$ cat src/rtl/dphy_clk_pkg.sv
// rtl/dphy_clk_pkg.sv - shared D-PHY clock-lane types and constants
package dphy_clk_pkg;

  typedef enum logic [3:0] {
    RX_STOP,
    HS_RQST,
    BRIDGE,
    SETTLE,
    HS_CLK,
    ULPS_RQST,
    ULPS,
    ULPS_EXIT,
    ERR_WAIT
  } clk_rx_state_t;

  // Line states as {lp_dp, lp_dn}
  localparam logic [1:0] LP11 = 2'b11;
  localparam logic [1:0] LP01 = 2'b01;
  localparam logic [1:0] LP00 = 2'b00;
  localparam logic [1:0] LP10 = 2'b10;

  localparam int DEF_TERM_EN_CYC = 4;
  localparam int DEF_SETTLE_CYC  = 20;
  localparam int DEF_CNT_W       = 6;

endpackage

$ cat src/rtl/lp_timer.sv
// rtl/lp_timer.sv - down-counter with load/clear, done when count is zero
module lp_timer #(
  parameter int CNT_W = 6
) (
  input  logic             clk,
  input  logic             rst,
  input  logic             load,
  input  logic             clear,
  input  logic             dec,
  input  logic [CNT_W-1:0] load_val,
  output logic             done
);

  logic [CNT_W-1:0] cnt;

  // Saturates at zero: decrement requests are dropped once done.
  always_ff @(posedge clk) begin
    if (!rst) begin
      cnt <= '0;
    end else if (clear) begin
      cnt <= '0;
    end else if (load) begin
      cnt <= load_val;
    end else if (dec && (cnt != '0)) begin
      cnt <= cnt - 1'b1;
    end
  end

  assign done = (cnt == '0);

endmodule

$ cat src/rtl/hs_clk_rx_ctrl.sv
// rtl/hs_clk_rx_ctrl.sv - D-PHY clock-lane receive controller (LP decode, HS entry/exit, ULPS)
module hs_clk_rx_ctrl
  import dphy_clk_pkg::*;
#(
  parameter int TERM_EN_CYC = DEF_TERM_EN_CYC,
  parameter int SETTLE_CYC  = DEF_SETTLE_CYC,
  parameter int CNT_W       = DEF_CNT_W
) (
  input  logic clk,
  input  logic rst,
  input  logic rx_enable,
  input  logic lp_dp,
  input  logic lp_dn,
  output logic term_en,
  output logic hs_rx_en,
  output logic clk_active,
  output logic stop_state,
  output logic ulps_active,
  output logic err_ctrl
);

  localparam logic [CNT_W-1:0] TERM_LOAD   = CNT_W'(TERM_EN_CYC - 1);
  localparam logic [CNT_W-1:0] SETTLE_LOAD = CNT_W'(SETTLE_CYC - 1);

  clk_rx_state_t    state;
  clk_rx_state_t    nxt;
  logic [1:0]       line;
  logic             t_load;
  logic             t_dec;
  logic             t_done;
  logic [CNT_W-1:0] t_val;

  assign line = {lp_dp, lp_dn};

  always_comb begin
    nxt    = state;
    t_load = 1'b0;
    t_val  = '0;
    if (!rx_enable) begin
      nxt = RX_STOP;
    end else begin
      case (state)
        RX_STOP: begin
          case (line)
            LP01:    nxt = HS_RQST;
            LP10:    nxt = ULPS_RQST;
            LP00:    nxt = ERR_WAIT;
            default: nxt = RX_STOP;
          endcase
        end
        HS_RQST: begin
          case (line)
            LP00: begin
              nxt    = BRIDGE;
              t_load = 1'b1;
              t_val  = TERM_LOAD;
            end
            LP11:    nxt = RX_STOP;
            LP10:    nxt = ERR_WAIT;
            default: nxt = HS_RQST;
          endcase
        end
        BRIDGE: begin
          case (line)
            LP00: begin
              if (t_done) begin
                nxt    = SETTLE;
                t_load = 1'b1;
                t_val  = SETTLE_LOAD;
              end
            end
            LP11:    nxt = RX_STOP;
            default: nxt = ERR_WAIT;
          endcase
        end
        // Line swings here are HS activity, not LP signalling; only LP-11 counts.
        SETTLE: begin
          if (line == LP11)  nxt = RX_STOP;
          else if (t_done)   nxt = HS_CLK;
        end
        HS_CLK: begin
          if (line == LP11) nxt = RX_STOP;
        end
        ULPS_RQST: begin
          case (line)
            LP00:    nxt = ULPS;
            LP11:    nxt = RX_STOP;
            LP01:    nxt = ERR_WAIT;
            default: nxt = ULPS_RQST;
          endcase
        end
        ULPS: begin
          if (line == LP10) nxt = ULPS_EXIT;
        end
        ULPS_EXIT: begin
          case (line)
            LP11:    nxt = RX_STOP;
            LP00:    nxt = ULPS;
            LP01:    nxt = ERR_WAIT;
            default: nxt = ULPS_EXIT;
          endcase
        end
        ERR_WAIT: begin
          if (line == LP11) nxt = RX_STOP;
        end
        default: nxt = RX_STOP;
      endcase
    end
  end

  assign t_dec = rx_enable && !t_load && (nxt == state) &&
                 ((state == BRIDGE) || (state == SETTLE));

  lp_timer #(
    .CNT_W(CNT_W)
  ) u_timer (
    .clk      (clk),
    .rst      (rst),
    .load     (t_load),
    .clear    (!rx_enable),
    .dec      (t_dec),
    .load_val (t_val),
    .done     (t_done)
  );

  // Outputs are registered from the next state so they track the state register exactly.
  always_ff @(posedge clk) begin
    if (!rst) begin
      state       <= RX_STOP;
      term_en     <= 1'b0;
      hs_rx_en    <= 1'b0;
      clk_active  <= 1'b0;
      stop_state  <= 1'b1;
      ulps_active <= 1'b0;
      err_ctrl    <= 1'b0;
    end else begin
      state       <= nxt;
      term_en     <= (nxt == SETTLE) || (nxt == HS_CLK);
      hs_rx_en    <= (nxt == HS_CLK);
      clk_active  <= (nxt == HS_CLK);
      stop_state  <= (nxt == RX_STOP);
      ulps_active <= (nxt == ULPS) || (nxt == ULPS_EXIT);
      err_ctrl    <= (nxt == ERR_WAIT) && (state != ERR_WAIT);
    end
  end

endmodule

$ cat config.mk
export PLATFORM = ihp-sg13g2
export DESIGN_NAME = hs_clk_rx_ctrl
export DESIGN_NICKNAME = d
export VERILOG_FILES = /design/src/rtl/dphy_clk_pkg.sv /design/src/rtl/lp_timer.sv /design/src/rtl/hs_clk_rx_ctrl.sv
export SDC_FILE = /design/constraint.sdc
export NUM_CORES = 1
export LEC_CHECK = 0
export ABC_AREA = 1
export BUFFER_PORTS_ARGS = -buffer_cell sg13g2_buf_2
export CAP_MARGIN = 5
export CELL_PAD_IN_SITES_DETAIL_PLACEMENT = 0
export CELL_PAD_IN_SITES_GLOBAL_PLACEMENT = 2
export CORE_ASPECT_RATIO = 0.8
export CORE_MARGIN = 18
export CORE_UTILIZATION = 32
export CTS_BUF_LIST = sg13g2_buf_8 sg13g2_buf_16
export DETAILED_ROUTE_END_ITERATION = 16
export GPL_ROUTABILITY_DRIVEN = 0
export HOLD_SLACK_MARGIN = 0.02
export PLACE_DENSITY_LB_ADDON = 0.1
export SLEW_MARGIN = 20
export SYNTH_ARGS = -nofsm -noshare
export SYNTH_HDL_FRONTEND = slang
export SYNTH_HIERARCHICAL = 1
export SYNTH_SLANG_ARGS = --single-unit
$ cat constraint.sdc
create_clock -name clk -period 1.4 [get_ports clk]
set_input_delay 0.07 -clock clk [delete_from_list [all_inputs] [get_ports clk]]
set_output_delay 0.07 -clock clk [all_outputs]
set_load 0.02 [all_outputs]
==> flow_summary_export.csv, run 1 <==
group,metric,value,unit
route,via_count,1102,
cells_and_area,mostFrequentLayoutCells,"inv_1, nand2_1, nand3_1",
hold_path,min_from,"rst",
sta,final-setup-viol-count,5,
sta,fin_worst_skew,0.00436,ns
grt,grt_pass1_vias,1078,
worst_setup_path,critPathCaptureType,"register",
sta,slew_headroom,92.4,%
cts,cts_sinks,15,
grt,gr-total-overflow,0,
sta,rsz0062_at_grt,"yes",
route,drc,0,
cells_and_area,nFillCells,394,
floorplanning,n_tap_cell,0,
cts,htreeDepth,2,
cells_and_area,layout-drive-gt1-share,21.0,%
synth,synth.top_cells.by_area,"dfrbpq_1, nand3_1, nand2_1",
synth,yosysSeqAreaShare,38.4,%
synth,synthesis.area,0.00191,mm^2
worst_setup_path,cp_slowest_cell,"dfrbpq_2",
run_status,violations,"negative setup slack",
placement,io_buffers,10,
grt,grt_pass1_wl,6210,um
sta,min_period_over_period,102,%
grt,grt_max_degree,9,
worst_setup_path,critPathLaunchType,"register",
cts,clkTransAtPathRegs,0.03,ns
floorplanning,die_y,105,um
worst_setup_path,r2r-start,"u_timer/cnt[0]",
floorplanning,die_x,122,um
sta,drv_fanout,0,
synth,yosysWarningCount,4,
grt,grt_use_metal2,9.90,%
floorplanning,dieArea,0.0129,mm^2
floorplanning,core_area,0.00585,mm^2
sta,slew_violations,0,
cells_and_area,n_antenna_cell,0,
worst_setup_path,critPathRequiredTime,1.42,ns
placement,dp_hpwl,2980,um
floorplanning,rows,18,
worst_setup_path,critPathBufInv,3,
floorplanning,pin_count,11,
pwr,p_per_area,433,mW/mm^2
hold_path,hold_depth,2,
synth,ys_seq_elements,15,
sta,hold_violations,0,
pwr,p_leak,217,nW
route,dr.pass1.iters,4,
run_status,status,"finished, violations left",
synth,yosys.area.top_type_share,38.4,%
cells_and_area,fin_util,42.3,%
route,ant_nets,0,
route,routed_via_density,5.15,
grt,metal3_usage,7.65,%
hold_path,min_delay_worst_endpoint,"stop_state",
worst_setup_path,worst-r2r-setup-slack,-0.03,ns
worst_setup_path,worstPathCellList,"nor3_2, nand4_1, buf_2, inv_2, nand2b_1, nor2_2, nor2b_1, nand3_1, inv_2, a21oi_2, nand2_2, nand2_2, nor2_2, nor2_1",
worst_setup_path,path_delay_family,"simple AND/OR/NAND/NOR gates",
grt,grtUsageTotal,4.31,%
cells_and_area,num-nets-final,220,
worst_setup_path,arrival,1.44,ns
worst_setup_path,r2r_end,"u_timer/cnt[2]",
sta,whs,0.0896,ns
sta,tightest_slew,0.191,ns
synth,synth_cells,159,
grt,antenna_found_initial,0,
cts,tritoncts,"built",
worst_setup_path,slowest_delay,0.19,ns
cts,clockBufferDepth,2,
cts,tritoncts.num_buffers,5,
route,first_iter_violations,42,
sta,timing.fmax,701,MHz
job,maxCapViolations,0,
pwr,p_total,1.07,mW
grt,top_usage_layer,"Metal2",
worst_setup_path,worstPathMaxFanout,7,
worst_setup_path,r2r.worst_path.cells,14,
synth,avgSynthCellArea,12.0,um^2
cts,cts-root-buf,"buf_8",
synth,ys_types,19,
grt,grtUsagemetal4,0,%
route,wl_per_cell,17.8,um
synth,yosysTopAreaCell,"dfrbpq_1",
worst_setup_path,path_class,"register to register",
sta,finalWorstSetupSlack,-0.0275,ns
route,wirelength,3810,um
sta,period_needed,1.43,ns
pwr,vdd_drop_max,5.42,mV
cts,clock_latency,0.14,ns
hold_path,holdCritPathClass,"primary input to register",
floorplanning,initial_core_util,32.7,%
cells_and_area,area_delta_synth_final,29.2,%
## what timing repair did
item	CTS	global route
pin swaps	2	10
gates resized for setup	4	10
endpoints found under the hold margin	0	0
setup buffers	3	9
hold buffers	0	0
endpoints found under the setup margin	6	9
cloned	0	0
## synthesized netlist by cell type
| library cell | n |
|---|---|
| a21oi_1 | 12 |
| nand3_1 | 24 |
| nand2b_1 | 5 |
| nor3_2 | 3 |
| buf_1 | 1 |
| nor2b_2 | 2 |
| dfrbpq_1 | 15 |
| o21ai_1 | 5 |
| nand4_1 | 1 |
| nand3b_1 | 1 |
| tielo | 1 |
| nor2_1 | 19 |
| nor3_1 | 4 |
| inv_1 | 25 |
| nor2_2 | 6 |
| tiehi | 2 |
| nand2_2 | 3 |
| nor2b_1 | 5 |
| nand2_1 | 25 |
## final cells by class
type | instances | area [um^2] | area share (%)
sequential | 15 | 738 | 29.9
clock inverter | 1 | 5.44 | 0.220
multi-input combinational | 115 | 1050 | 42.4
inverter | 25 | 140 | 5.65
tie | 18 | 131 | 5.28
timing repair buffer | 35 | 292 | 11.8
clock buffer | 5 | 118 | 4.77
## cell families after synthesis
family | share of synthesized area, %
buf+inv | 7.49
flops | 38.4
compound gates | 8.06
simple gates | 44.9
other cells | 1.14
## metrics by stage
| stage | worst slack (ns) | instance area, um^2 | TNS, ns | cells |
|---|---|---|---|---|
| after floorplan | 0.00107 | 2030 | 0 | 174 |
| after global placement | -0.00345 | 2230 | -0.00345 | 197 |
| after detailed placement | -0.0924 | 2230 | -0.470 | 197 |
| after CTS | -0.00805 | 2390 | -0.0241 | 206 |
| after global routing | -0.158 | 2470 | -0.945 | 214 |
| final | -0.0275 | 2470 | -0.0763 | 214 |
## how the worst max path moves through the flow
| stage | endpoint | start | cells after the start |
|---|---|---|---|
| finish | u_timer/cnt[2] | u_timer/cnt[0] | 14 |
| floorplan | u_timer/cnt[1] | u_timer/cnt[1] | 13 |
| detailed placement | u_timer/cnt[2] | u_timer/cnt[2] | 14 |
| CTS | u_timer/cnt[1] | u_timer/cnt[2] | 14 |
| global placement | u_timer/cnt[2] | u_timer/cnt[2] | 14 |
| global route | u_timer/cnt[4] | state[2] | 12 |
## power by group
group	internal (mW)	total, mW	switching, mW
combinational	0.0283	0.0836	0.0553
clock	0.264	0.390	0.125
sequential	0.592	0.597	0.00541
total	0.884	1.07	0.186
## flip-flops by register name (all words and copies together) (netlist names)
| name | flops |
|---|---|
| term_en | 1 |
| stop_state | 1 |
| err_ctrl | 1 |
| state | 4 |
| ulps_active | 1 |
| u_timer/cnt | 6 |
| clk_active | 1 |
## layer usage
layer	share of wire, %	wire [um]
Metal2	47	1790
Metal3	51	1950
Metal4	1.6	60
Metal5	0	0
(Power assumes the default switching activity.)
==> inputs of run 2 (changes only) <==
- RECOVER_POWER: default -> 25
==> run 2 against run 1 <==
The flow still finishes with violations (negative setup slack). Total power barely moved. First-iteration DRC count rose by 19%. Fmax did not move. Global-route usage did not move. Via count rose by 0.18%. Non-clock buffer count did not move. Design area fell by 0.22%. Clock power barely moved. Largest cell class unchanged. Largest power group unchanged.
==> flow_summary_export.csv, run 2 (synthesis gave the netlist of run 1 again) <==
group,metric,value,unit
run_status,status,"finished, violations left",
run_status,violations,"negative setup slack",
route,wl_per_cell,17.8,um
route,dr_wl_metal3,1950,um
cells_and_area,top_regs,"u_timer/cnt (6), state (4)",
pwr,seqPwrFrac,55.8,%
worst_setup_path,worstPathMaxFanout,7,
route,dr.pass1.iters,4,
grt,grt_max_degree,9,
worst_setup_path,path_delay_family,"simple AND/OR/NAND/NOR gates",
pwr,p_total,1.07,mW
route,wirelength,3800,um
route,via_count,1104,
pwr,vdd_drop_max,5.42,mV
cts,cts_sinks,15,
worst_setup_path,arrival,1.44,ns
floorplanning,pin_count,11,
sta,slew_headroom,92.4,%
worst_setup_path,critPathBufInv,3,
cells_and_area,n_antenna_cell,0,
route,routed_via_density,5.16,
cts,clock_latency,0.14,ns
pwr,p_per_area,433,mW/mm^2
cells_and_area,mostFrequentLayoutCells,"buf_1, inv_1, nand2_1, nand3_1, tiehi",
placement,place_ws,-0.0924,ns
worst_setup_path,cp_slowest_cell,"dfrbpq_2",
worst_setup_path,r2r.worst_path.cells,14,
cells_and_area,area_delta_synth_final,28.9,%
route,metal4_length,60,um
worst_setup_path,cp-startpoint,"u_timer/cnt[0]",
sta,rsz0062_at_grt,"yes",
grt,grt_pass1_wl,6210,um
cts,tritoncts,"built",
floorplanning,n_tap_cell,0,
cts,htreeDepth,2,
floorplanning,rows,18,
pwr,intPower,0.883,mW
pwr,switching_power,0.186,mW
cts,clockBufferDepth,2,
worst_setup_path,slowest_delay,0.19,ns
grt,gr-total-overflow,0,
sta,fin_worst_skew,0.00436,ns
grt,grtUsageTotal,4.31,%
cells_and_area,top_register,"u_timer/cnt",
hold_path,holdCritPathClass,"primary input to register",
floorplanning,die_y,105,um
sta,finalWorstSetupSlack,-0.0275,ns
floorplanning,core_area,0.00585,mm^2
cells_and_area,final_common_cell,"buf_1",
sta,final-setup-viol-count,5,
sta,period_needed,1.43,ns
job,maxCapViolations,0,
route,drc,0,
worst_setup_path,r2r-start,"u_timer/cnt[0]",
worst_setup_path,endpoint,"u_timer/cnt[2]",
sta,hold_violations,0,
floorplanning,die_x,122,um
sta,slew_violations,0,
pwr,p_leak,217,nW
sta,tightest_slew,0.191,ns
pwr,clkPwrFrac,36.4,%
grt,grt_pass1_vias,1078,
worst_setup_path,worst-r2r-setup-slack,-0.03,ns
cts,cts-root-buf,"buf_8",
placement,io_buffers,10,
sta,whs,0.0896,ns
floorplanning,initial_core_util,32.7,%
route,top_layer_used,"Metal4",
pwr,comb_power_share,7.7,%
cells_and_area,fin_util,42.2,%
cts,clkTransAtPathRegs,0.03,ns
sta,drv_fanout,0,
route,first_iter_violations,50,
grt,antenna_found_initial,0,
cells_and_area,largest_reg_flops,6,
sta,min_period_over_period,102,%
cells_and_area,layout-drive-gt1-share,19.6,%
worst_setup_path,critPathRequiredTime,1.42,ns
floorplanning,dieArea,0.0129,mm^2
worst_setup_path,worstPathCellList,"nor3_2, nand4_1, buf_2, inv_2, nand2b_1, nor2_2, nor2b_1, nand3_1, inv_2, a21oi_2, nand2_2, nand2_2, nor2_2, nor2_1",
worst_setup_path,critPathCaptureType,"register",
worst_setup_path,critPathLaunchType,"register",
worst_setup_path,r2r_end,"u_timer/cnt[2]",
sta,fin_setup_tns,-0.0763,ns
sta,timing.fmax,701,MHz
worst_setup_path,worst-path-stages,14,
worst_setup_path,path_class,"register to register",
cts,tritoncts.num_buffers,5,
route,metal2_length,1790,um
placement,dp_hpwl,2980,um
pwr,swShare,17.4,%
route,ant_nets,0,
cells_and_area,num-nets-final,220,
-- run 2: cell type report --
type                       count  area [um^2]
sequential                    15          738
clock buffer                   5          118
inverter                      25          140
multi-input combinational    115         1050
clock inverter                 1         5.44
fill                         397         3380
timing repair buffer          35          287
tie                           18          131
-- run 2: what timing repair did --
action                     CTS  global route
setup endpoints to repair    6             9
setup buffers                3             9
hold buffers                 0             0
gates resized for setup      4            10
pin swaps                    2            10
-- run 2: through the flow --
| step | cells | area (um^2) |
|---|---|---|
| finish | 214 | 2470 |
| global placement | 197 | 2230 |
| global route | 214 | 2470 |
| floorplan | 174 | 2030 |
| CTS | 206 | 2390 |
| detailed placement | 197 | 2230 |
-- run 2: power by group through the flow --
stage / clock network (mW) / logic [mW] / registers [mW]
after floorplan: 0 / 0.0488 / 0.603
after global placement: 0 / 0.0814 / 0.601
after detailed placement: 0 / 0.0805 / 0.601
after CTS: 0.395 / 0.0814 / 0.597
after global routing: 0.416 / 0.0944 / 0.598
final: 0.390 / 0.0828 / 0.597
-- run 2: layer usage --
layer / global-route usage (%) / vias to the layer above
Metal4: 0 / 0
Metal2: 9.90 / 475
Metal1: - / 609
Metal3: 7.65 / 20
Metal5: 0 / -
-- run 2: how the worst min path moves through the flow --
| stage | startpoint | cells after the start | to |
|---|---|---|---|
| after floorplan | rst | 1 | stop_state |
| after global placement | rst | 2 | stop_state |
| after detailed placement | rst | 2 | stop_state |
| after CTS | rst | 2 | stop_state |
| after global routing | rst | 2 | stop_state |
| final | rst | 2 | stop_state |
==> inputs of run 3 (changes only) <==
- CAP_MARGIN: 5 -> 20
- CELL_PAD_IN_SITES_DETAIL_PLACEMENT: 0 -> default
- CELL_PAD_IN_SITES_GLOBAL_PLACEMENT: 2 -> default
- CORE_ASPECT_RATIO: 0.8 -> default
- CORE_UTILIZATION: 32 -> 40
- PLACE_DENSITY_LB_ADDON: 0.1 -> default
==> run 3 against run 2 <==
The flow still finishes with violations (negative setup slack). Via count increased by 1.6%. Sequential power barely moved. Final cell count down 2.3%. Register-to-register slack improved by 0.02 ns. Largest power group unchanged. Non-clock buffer count down 5. First-iteration DRC count grew 130%. Critical path depth decreased by 1. Worst hold slack better by 0.0067 ns.
==> flow_summary_export.csv, run 3 (synthesis gave the netlist of run 1 again) <==
group,metric,value,unit
cells_and_area,num-nets-final,215,
grt,grt_max_degree,9,
route,wirelength,3520,um
floorplanning,die_y,105,um
cts,clockBufferDepth,2,
worst_setup_path,worstPathMaxFanout,7,
sta,final-setup-viol-count,2,
sta,hold_violations,0,
route,wl_per_cell,16.9,um
job,maxCapViolations,0,
route,dr_wl_metal3,1430,um
grt,gr-total-overflow,0,
worst_setup_path,arrival,1.43,ns
sta,min_period_over_period,100,%
pwr,swShare,17.0,%
cts,cts_sinks,15,
sta,tightest_slew,0.182,ns
placement,io_buffers,10,
sta,slew_headroom,92.7,%
floorplanning,n_tap_cell,0,
floorplanning,core_area,0.00467,mm^2
pwr,switching_power,0.181,mW
cells_and_area,fin_area,0.00243,mm^2
sta,drv_fanout,0,
sta,rsz0062_at_grt,"yes",
cts,clkTransAtPathRegs,0.03,ns
cells_and_area,mostFrequentLayoutCells,"inv_1, nand3_1, nand2_1",
cts,cts-root-buf,"buf_8",
pwr,comb_power_share,7.6,%
run_status,status,"finished, violations left",
sta,fin_worst_skew,0.00346,ns
sta,slew_violations,0,
grt,grt_pass1_wl,5870,um
worst_setup_path,critPathRequiredTime,1.42,ns
pwr,clkPwrFrac,36.3,%
cells_and_area,n_antenna_cell,0,
grt,grt_pass1_vias,1056,
route,drc,0,
pwr,p_per_area,438,mW/mm^2
cells_and_area,top_regs,"u_timer/cnt (6), state (4)",
cts,tritoncts,"built",
floorplanning,initial_core_util,41.0,%
sta,finalWorstSetupSlack,-0.00564,ns
sta,whs,0.0963,ns
placement,place_ws,-0.0195,ns
sta,period_needed,1.41,ns
pwr,vdd_drop_max,10.4,mV
cts,tritoncts.num_buffers,5,
route,top_layer_used,"Metal4",
cells_and_area,top_register,"u_timer/cnt",
hold_path,holdCritPathClass,"primary input to register",
placement,placed_area,0.00217,mm^2
cells_and_area,largest_reg_flops,6,
grt,grtUsageTotal,4.88,%
sta,timing.fmax,711,MHz
placement,dp_hpwl,2650,um
route,routed_via_density,5.37,
pwr,intPower,0.883,mW
run_status,violations,"negative setup slack",
route,metal2_length,1950,um
cts,htreeDepth,2,
cells_and_area,area_delta_synth_final,27.0,%
floorplanning,die_x,105,um
cells_and_area,layout-drive-gt1-share,19.1,%
cts,hold_buffers,0,
worst_setup_path,critPathCaptureType,"register",
route,metal4_length,142,um
worst_setup_path,path_class,"register to register",
floorplanning,rows,18,
sta,fin_setup_tns,-0.00720,ns
pwr,p_total,1.06,mW
floorplanning,pin_count,11,
route,dr.pass1.iters,4,
route,first_iter_violations,113,
route,ant_nets,0,
route,via_count,1122,
pwr,seqPwrFrac,56.1,%
cts,clock_latency,0.14,ns
grt,antenna_found_initial,0,
worst_setup_path,critPathLaunchType,"register",
floorplanning,dieArea,0.0111,mm^2
pwr,p_leak,150,nW
-- run 3: cell types whose count changed in the layout (fill, tap and decap cells not counted), sizes merged --
| cell | change |
|---|---|
| buf | -5 |
-- run 3: final cells by class --
type	instances	area (um^2)
clock inverters	1	5.44
flip-flops and latches	15	738
multi-input cells	115	1050
clock buffers	5	118
tie cells	18	131
repair buffers	30	247
inverters	25	143
fillers	286	2240
-- run 3: path summary, 6_finish.rpt --
kind / from / endpoint / slack [ns] / cells past startpoint
setup / recovery: u_timer/cnt[1] / u_timer/cnt[2] / -0.006 / 13
hold / removal: rst / stop_state / 0.1 / 2
setup reg to reg: u_timer/cnt[1] / u_timer/cnt[2] / -0.006 / 13
hold reg to reg: u_timer/cnt[2] / u_timer/cnt[2] / 0.31 / 2
-- run 3: through the flow --
stage | cells | util [%]
finish | 209 | 52.1
floorplan | 174 | -
CTS | 206 | 50.6
global placement | 191 | 46.4
global route | 209 | 52.1
detailed placement | 191 | 46.4
-- run 3: power by group through the flow --
stage | registers, mW | logic [mW] | clock network [mW]
2_1_floorplan | 0.603 | 0.0488 | 0
5_1_grt | 0.598 | 0.0919 | 0.412
6_report | 0.597 | 0.0804 | 0.387
3_5_place_dp | 0.601 | 0.0758 | 0
3_3_place_gp | 0.601 | 0.0752 | 0
4_1_cts | 0.597 | 0.0780 | 0.392
-- run 3: routing by layer --
| metal | up-vias | track usage (%) |
|---|---|---|
| Metal1 | 599 | - |
| Metal2 | 493 | 13.0 |
| Metal3 | 30 | 7.05 |
| Metal4 | 0 | 0.359 |
| Metal5 | - | 0 |
-- run 3: critical path, cell delays in order (launching register included) --
cell and delay (ns):
dfrbpq_2 0.19, nor3_2 0.11, nand4_1 0.14, inv_1 0.07, nand2b_1 0.08, nor2_2 0.04
nor2b_1 0.06, nand3_1 0.13, inv_2 0.06, a21oi_2 0.07, nand2_2 0.09, nand2_2 0.13
nor2_2 0.08, nor2_1 0.04
-- run 3: what timing repair did --
| action | 4_1_cts | 5_1_grt |
|---|---|---|
| setup buffers | 9 | 4 |
| resized for setup | 2 | 13 |
| setup endpoints to repair | 6 | 8 |
| pin swaps | 3 | 8 |
